`src/rtl/utils_top.sv`:
```
// rtl/utils_top.sv - shared constants and loader state type for the instruction memory
// Contents:
//   BUBBLE     - NOP instruction (addi x0,x0,0) returned when no valid instruction exists
//   ld_state_t - byte-loader state encoding
package utils_top;

    localparam logic [31:0] BUBBLE = 32'h0000_0013;

    typedef enum logic [1:0] {
        LD_IDLE,
        LD_LOAD,
        LD_DONE
    } ld_state_t;

endpackage

```
`src/rtl/inst_mem_if.sv`:
```
// rtl/inst_mem_if.sv - fetch and byte-loader bundle between core/loader and inst_mem
// Signals:
//   mem_addr / mem_dat_out      - fetch byte address and the instruction returned for it
//   ld_start / ld_words         - start-load pulse and number of words to load
//   ld_vld / ld_byte / ld_rdy   - byte stream into the memory
//   ld_busy / ld_done / ld_err  - load status back to the core
// Modports: master = core/loader side, slave = memory side.
interface inst_mem_if #(
    parameter int INST_MEM_BYTE_ADD_W = 8
);

    logic [31:0]                    mem_addr;
    logic [31:0]                    mem_dat_out;
    logic                           ld_start;
    logic [INST_MEM_BYTE_ADD_W-2:0] ld_words;
    logic                           ld_vld;
    logic [7:0]                     ld_byte;
    logic                           ld_rdy;
    logic                           ld_busy;
    logic                           ld_done;
    logic                           ld_err;

    modport master (
        output mem_addr, ld_start, ld_words, ld_vld, ld_byte,
        input  mem_dat_out, ld_rdy, ld_busy, ld_done, ld_err
    );

    modport slave (
        input  mem_addr, ld_start, ld_words, ld_vld, ld_byte,
        output mem_dat_out, ld_rdy, ld_busy, ld_done, ld_err
    );

endinterface

```
`src/rtl/inst_mem_byte_asm.sv`:
```
// rtl/inst_mem_byte_asm.sv - assembles little-endian 32-bit words from accepted loader bytes
// Ports:
//   clk, rst  - clock and synchronous active-high reset
//   clr       - discard any partial word and restart at byte lane 0
//   byte_acc  - a loader byte is accepted this cycle
//   byte_in   - the accepted byte
//   word_vld  - pulse, same cycle as the 4th byte of a word is accepted
//   word      - assembled word, valid while word_vld is high
module inst_mem_byte_asm (
    input  logic        clk,
    input  logic        rst,
    input  logic        clr,
    input  logic        byte_acc,
    input  logic [7:0]  byte_in,
    output logic        word_vld,
    output logic [31:0] word
);

    logic [1:0]  byte_cnt;
    logic [23:0] hold;

    // The 4th byte is never stored: it is combined directly with the three held
    // bytes so the top can write the word on the same edge that accepts it.
    assign word_vld = byte_acc && (byte_cnt == 2'd3);
    assign word     = {byte_in, hold};

    always_ff @(posedge clk) begin
        if (rst || clr) begin
            byte_cnt <= 2'd0;
            hold     <= 24'd0;
        end else if (byte_acc) begin
            byte_cnt <= byte_cnt + 2'd1;
            case (byte_cnt)
                2'd0:    hold[7:0]   <= byte_in;
                2'd1:    hold[15:8]  <= byte_in;
                2'd2:    hold[23:16] <= byte_in;
                default: hold        <= hold;
            endcase
        end
    end

endmodule

```
`src/rtl/inst_mem.sv`:
```
// rtl/inst_mem.sv - instruction memory with combinational fetch read and byte-serial loader
// Ports:
//   clk  - core clock
//   rst  - synchronous active-high reset (array contents are kept)
//   bus  - inst_mem_if slave: fetch address/data plus loader stream and status
// Parameter:
//   INST_MEM_BYTE_ADD_W - byte address width; depth is 2^(INST_MEM_BYTE_ADD_W-2) words
module inst_mem
    import utils_top::*;
#(
    parameter int INST_MEM_BYTE_ADD_W = 8
) (
    input  logic      clk,
    input  logic      rst,
    inst_mem_if.slave bus
);

    localparam int AW    = INST_MEM_BYTE_ADD_W - 2;
    localparam int CW    = INST_MEM_BYTE_ADD_W - 1;
    localparam int DEPTH = 1 << AW;

    ld_state_t      state;
    ld_state_t      state_n;
    logic [CW-1:0]  words_q;
    logic [AW-1:0]  wptr;
    logic           err_q;
    logic           rdy;
    logic           busy;
    logic           done;
    logic           start_ok;
    logic           byte_acc;
    logic           word_vld;
    logic [31:0]    word;
    logic           last_word;
    logic [AW-1:0]  rd_idx;
    logic           addr_oob;
    logic           unused_addr_bits;

    logic [31:0]    mem [DEPTH];

    // ld_words is one bit wider than the pointer so a full-depth load is expressible.
    assign start_ok  = bus.ld_start && (state == LD_IDLE)
                     && (bus.ld_words != '0) && (bus.ld_words <= CW'(DEPTH));
    assign byte_acc  = bus.ld_vld && rdy;
    assign last_word = ({1'b0, wptr} + CW'(1)) == words_q;

    inst_mem_byte_asm u_byte_asm (
        .clk      (clk),
        .rst      (rst),
        .clr      (start_ok),
        .byte_acc (byte_acc),
        .byte_in  (bus.ld_byte),
        .word_vld (word_vld),
        .word     (word)
    );

    always_ff @(posedge clk) begin
        if (rst) begin
            state <= LD_IDLE;
        end else begin
            state <= state_n;
        end
    end

    always_comb begin
        state_n = state;
        rdy     = 1'b0;
        busy    = 1'b0;
        done    = 1'b0;
        case (state)
            LD_IDLE: begin
                if (start_ok) begin
                    state_n = LD_LOAD;
                end
            end
            LD_LOAD: begin
                rdy  = 1'b1;
                busy = 1'b1;
                if (word_vld && last_word) begin
                    state_n = LD_DONE;
                end
            end
            LD_DONE: begin
                done    = 1'b1;
                busy    = 1'b1;
                state_n = LD_IDLE;
            end
            default: state_n = LD_IDLE;
        endcase
    end

    always_ff @(posedge clk) begin
        if (rst) begin
            words_q <= '0;
            wptr    <= '0;
            err_q   <= 1'b0;
        end else begin
            // Any start outside IDLE, or with an out-of-range count, is flagged
            // but never disturbs a load already in progress.
            if (bus.ld_start) begin
                if (start_ok) begin
                    words_q <= bus.ld_words;
                    wptr    <= '0;
                    err_q   <= 1'b0;
                end else begin
                    err_q   <= 1'b1;
                end
            end
            if (word_vld) begin
                wptr <= wptr + AW'(1);
            end
        end
    end

    always_ff @(posedge clk) begin
        if (word_vld) begin
            mem[wptr] <= word;
        end
    end

    assign rd_idx           = bus.mem_addr[INST_MEM_BYTE_ADD_W-1:2];
    assign addr_oob         = |bus.mem_addr[31:INST_MEM_BYTE_ADD_W];
    assign unused_addr_bits = ^bus.mem_addr[1:0];

    assign bus.mem_dat_out = (addr_oob || busy) ? BUBBLE : mem[rd_idx];
    assign bus.ld_rdy      = rdy;
    assign bus.ld_busy     = busy;
    assign bus.ld_done     = done;
    assign bus.ld_err      = err_q;

endmodule

```
`src/flat_wrapper.sv`:
```
// flat-port wrapper written by rule: the top's interface ports become plain ports
module inst_mem_flat import utils_top::*;
#(
    parameter int INST_MEM_BYTE_ADD_W = 8
)
  (clk, rst, bus_mem_addr, bus_ld_start, bus_ld_words, bus_ld_vld, bus_ld_byte, bus_mem_dat_out, bus_ld_rdy, bus_ld_busy, bus_ld_done, bus_ld_err);
  inst_mem_if #(.INST_MEM_BYTE_ADD_W(INST_MEM_BYTE_ADD_W)) bus_i ();
  input  logic clk;
  input  logic rst;
  input wire logic [$bits(bus_i.mem_addr)-1:0] bus_mem_addr;
  input wire logic [$bits(bus_i.ld_start)-1:0] bus_ld_start;
  input wire logic [$bits(bus_i.ld_words)-1:0] bus_ld_words;
  input wire logic [$bits(bus_i.ld_vld)-1:0] bus_ld_vld;
  input wire logic [$bits(bus_i.ld_byte)-1:0] bus_ld_byte;
  output wire logic [$bits(bus_i.mem_dat_out)-1:0] bus_mem_dat_out;
  output wire logic [$bits(bus_i.ld_rdy)-1:0] bus_ld_rdy;
  output wire logic [$bits(bus_i.ld_busy)-1:0] bus_ld_busy;
  output wire logic [$bits(bus_i.ld_done)-1:0] bus_ld_done;
  output wire logic [$bits(bus_i.ld_err)-1:0] bus_ld_err;
  assign bus_i.mem_addr = bus_mem_addr;
  assign bus_i.ld_start = bus_ld_start;
  assign bus_i.ld_words = bus_ld_words;
  assign bus_i.ld_vld = bus_ld_vld;
  assign bus_i.ld_byte = bus_ld_byte;
  assign bus_mem_dat_out = bus_i.mem_dat_out;
  assign bus_ld_rdy = bus_i.ld_rdy;
  assign bus_ld_busy = bus_i.ld_busy;
  assign bus_ld_done = bus_i.ld_done;
  assign bus_ld_err = bus_i.ld_err;
  inst_mem #(.INST_MEM_BYTE_ADD_W(INST_MEM_BYTE_ADD_W)) u_core (.clk(clk), .rst(rst), .bus(bus_i));
endmodule
```
`config.mk`:
```
export PLATFORM = ihp-sg13g2
export DESIGN_NAME = inst_mem_flat
export DESIGN_NICKNAME = d
export VERILOG_FILES = /design/src/rtl/utils_top.sv /design/src/rtl/inst_mem_if.sv /design/src/rtl/inst_mem_byte_asm.sv /design/src/rtl/inst_mem.sv /design/src/flat_wrapper.sv
export SDC_FILE = /design/constraint.sdc
export NUM_CORES = 2
export LEC_CHECK = 0
export BUFFER_PORTS_ARGS = -buffer_cell sg13g2_buf_2
export CORE_AREA = 18 18 817 421
export CTS_BUF_LIST = sg13g2_buf_16
export DETAILED_ROUTE_END_ITERATION = 16
export DIE_AREA = 0 0 835 439
export GPL_TIMING_DRIVEN = 0
export PLACE_DENSITY_LB_ADDON = 0.25
export RECOVER_POWER = 25
export SKIP_CTS_REPAIR_TIMING = 1
export SLEW_MARGIN = 20
export SYNTH_ARGS = -nofsm -noshare
export SYNTH_HDL_FRONTEND = slang
export SYNTH_SLANG_ARGS = --single-unit
export TNS_END_PERCENT = 5
```
`constraint.sdc`:
```
create_clock -name clk -period 1.7 [get_ports clk]
set_clock_uncertainty 0.1 [all_clocks]
set_input_delay 0.17 -clock clk [delete_from_list [all_inputs] [get_ports clk]]
set_output_delay 0.17 -clock clk [all_outputs]
set_load 0.01 [all_outputs]
```
==> out/metrics.csv <==
stage;metric;value;unit
place;input/output buffers;69;
pwr;switching fraction of total power;0.1691;
synthesis;share of the synthesized area in the top cell type;0.5751;
critical_path;startpoint type of the worst setup path;input port;
pwr;internal cell power;101.4;mW
synthesis;most common flop cell mapped by yosys;dfrbpq_1;
detailed_routing;routed length on Metal3;340800;um
global_routing;number of global-route vias before repair;68029;
timing;Period minus WS final;2.789;ns
timing;final setup fails;2104;
floorplanning;Tap Count;0;
clock_tree;Clock Root Buffer;buf_16;
global_routing;global-route wire length before repair;839100;um
timing;Final Max Tran Viols;0;
synthesis;Mapped Cells;6368;
synthesis;largest cells by area after synthesis;dfrbpq_1 (58%), mux2_1 (21%), mux4_1 (11%), buf_4 (1.8%), buf_1 (1.3%);
floorplanning;vertical die dimension;439;um
timing;crit share post-route;1.641;
global_routing;antenna violations before repair;4;
floorplanning;Initial Utilization;0.5563;
floorplanning;horizontal die dimension;835;um
timing;Final WS setup;-1.089;ns
timing;setup repair after global routing missed its margin;yes;
cells_and_area;commonest non-fill, non-tap cell in the layout;mux2_1;
hold_path;hold crit path type;in2reg;
critical_path;kind of critical path;in2out;
timing;f_max;358.6;MHz
synthesis;count of cell types in the netlist;37;
clock_tree;Bufs on Longest Clock Path;4;
pwr;power share of the combinational group;0.052;
floorplanning;number of ports placed on the die boundary;87;
global_routing;remaining global-route overflow;0;
timing;Worst-Margin Slew;0.7545;ns
pwr;worst supply voltage drop on vdd;0.02245;V
outcome;violated checks;fanout limit, setup timing;
outcome;run status;finished, violations left;
detailed_routing;drt first-iter violations;8047;
timing;headroom to the max-slew limit;0.6991;
synthesis;total number of yosys warnings;1;
clock_tree;number of sinks on the clock net;2090;
cells_and_area;final non-filler cell total;9708;
pwr;share of total power in the clock network;0.402;
pwr;power density cells;539.9;nW/um^2
detailed_routing;vias per cell;7.255;
pwr;power share of the sequential group;0.546;
cells_and_area;top library cells by usage in the layout, fill and taps aside;mux2_1 (2,099), tiehi (2,090), dfrbpq_1 (2,089);
detailed_routing;mean routed wirelength per cell;70.02;um
place;RePlAce Congestion;0.6315;
critical_path;type of destination of the critical path;output port;
detailed_routing;post-detailed-route count of antenna-violating nets;0;
timing;pins over their fanout limit;2;
critical_path;worst endpoint data arrival time;2.52;ns
detailed_routing;Initial DRT Pass Iterations;5;
cells_and_area;fraction of layout cells with a size suffix above 1;0.1312;
detailed_routing;routed via count;70435;
synthesis;largest area contributor in the netlist;dfrbpq_1;
detailed_routing;top layer used by detailed routing;Metal5;
detailed_routing;# DRC;0;
cells_and_area;Area Growth Syn to Fin;27.00;%
critical_path;data required time of the worst path;1.43;ns
detailed_routing;Detail Route Metal4 WL;55690;um
detailed_routing;Metal2 wire length;229300;um
floorplanning;cell row count;106;
place;total placed cells including tap cells;9131;
critical_path;FF-to-FF setup slack;-0.82;ns
pwr;final total power;122.1;mW
timing;Total Neg Setup Slack;-1052.26;ns
synthesis;fraction of the yosys area taken by sequential cells;0.5751;
synthesis;register bit total from synthesis;2090;
run;reported max-cap violation count;0;
clock_tree;clock tree from TritonCTS;done;
clock_tree;CTS H-Tree Depth;6;
cells_and_area;nets;9713;
detailed_routing;Final Routed Wirelength;679800;um
timing;count of final hold-check violations;0;
global_routing;maximum number of pins on one net before global-route repair;9;
floorplanning;floorplan die area;366600;sq um
floorplanning;Core Region;320000;sq um
global_routing;Total GRT Usage;0.2274;
pwr;leakage;7927;nW
clock_tree;worst skew pair latency;0.44;ns
clock_tree;CTS buffer count;335;
pwr;Net Sw Power;20.65;mW
timing;hold slack;0.06808;ns
synthesis;syn_area_per_cell;27.96;sq um
clock_tree;clock slew at reported path FFs;0.03;ns
place;HPWL after DPL;535700;um
synthesis;Post-Synthesis Cell Area;178000;sq um
critical_path;largest fanout of any net on the critical path;8;
==> synth_stat cells (5+ instances only) <==
| cell | n |
|---|---|
| buf_16 | 12 |
| nor3_1 | 37 |
| nand4_1 | 6 |
| or2_1 | 11 |
| buf_8 | 80 |
| nor4_1 | 13 |
| buf_1 | 325 |
| a22oi_1 | 70 |
| mux4_1 | 536 |
| nor2_1 | 86 |
| nand2b_1 | 100 |
| nor2b_1 | 21 |
| buf_4 | 219 |
| buf_2 | 135 |
| a221oi_1 | 28 |
| a21oi_1 | 80 |
| and2_1 | 27 |
| nand2_2 | 5 |
| mux2_1 | 2103 |
| o21ai_1 | 134 |
| dfrbpq_1 | 2090 |
| nand3_1 | 27 |
| inv_1 | 13 |
| nand2_1 | 164 |
| nor2_2 | 20 |
==> sequential cells by signal, summed over array words and instances (netlist names) <==
name                        cells
u_core.mem                   2048
u_core.u_byte_asm.hold         24
u_core.words_q                  7
u_core.wptr                     6
u_core.state                    2
u_core.u_byte_asm.byte_cnt      2
u_core.bus.ld_err               1
==> worst max-delay path, stage by stage <==
cell and delay [ns]:
buf_2 0.11, inv_1 0.09, buf_2 0.15, buf_8 0.13, buf_4 0.17, buf_16 0.14, buf_8 0.13, buf_8 0.14
mux2_1 0.20, a221oi_1 0.55, o21ai_1 0.34, buf_2 0.15
==> metrics by stage <==
| step | cell area (sq um) | setup WS (ns) | util |
|---|---|---|---|
| final | 226100 | -1.089 | 0.7065 |
| after global routing | 226100 | -0.9690 | 0.7064 |
| after CTS | 215400 | -4.068 | 0.6729 |
| after detailed placement | 198200 | -4.060 | 0.6194 |
| after global placement | 193800 | -1.865 | 0.6056 |
| after floorplan | 193200 | 0.02349 | - |
==> metal layers <==
| metal | vias to the layer above | track usage |
|---|---|---|
| Metal1 | 30107 | - |
| Metal2 | 34369 | 0.3696 |
| Metal3 | 4863 | 0.4169 |
| Metal4 | 1096 | 0.03901 |
| Metal5 | - | 0.07341 |
==> power by group through the flow <==
| stage | sequential [mW] | combinational [mW] | clock, mW |
|---|---|---|---|
| floorplan | 67.2 | 2.66 | 0 |
| global placement | 67.2 | 4.56 | 0 |
| detailed placement | 67.2 | 5.20 | 0 |
| CTS | 66.7 | 5.21 | 48.1 |
| global route | 66.6 | 6.19 | 49.9 |
| finish | 66.6 | 6.32 | 49.1 |
==> logic make-up after synthesis <==
logic type	share of synthesized area
buffers and inverters	0.05204
AO/OA/AOI/OAI	0.01774
AND/OR/NAND/NOR	0.02539
flip-flops	0.5751
multiplexers	0.3291
XOR/XNOR	0.0005708
other	0.00004077
==> area by class of cell <==
cell class / count / area (sq um)
buffer: 764 / 12260
multi-input combinational: 3493 / 66740
antenna: 5 / 27.22
sequential: 2090 / 102400
tie: 2090 / 15170
inverter: 13 / 70.76
clock buffer: 378 / 17150
timing repair buffer: 875 / 12290
fill: 12179 / 93940
==> path summary, 6_finish.rpt <==
path,from,to,cells past startpoint
worst max-delay path,bus_mem_addr[5],bus_mem_dat_out[20],12
worst min-delay path,bus_ld_byte[3],u_core.mem[6][27]$_DFFE_PP_,3
worst max register to register,u_core.state[0]$_SDFFE_PP0P_,u_core.mem[60][17]$_DFFE_PP_,14
worst min register to register,u_core.mem[32][9]$_DFFE_PP_,u_core.mem[32][9]$_DFFE_PP_,1
Note: power is estimated with default switching activity, not from simulation.
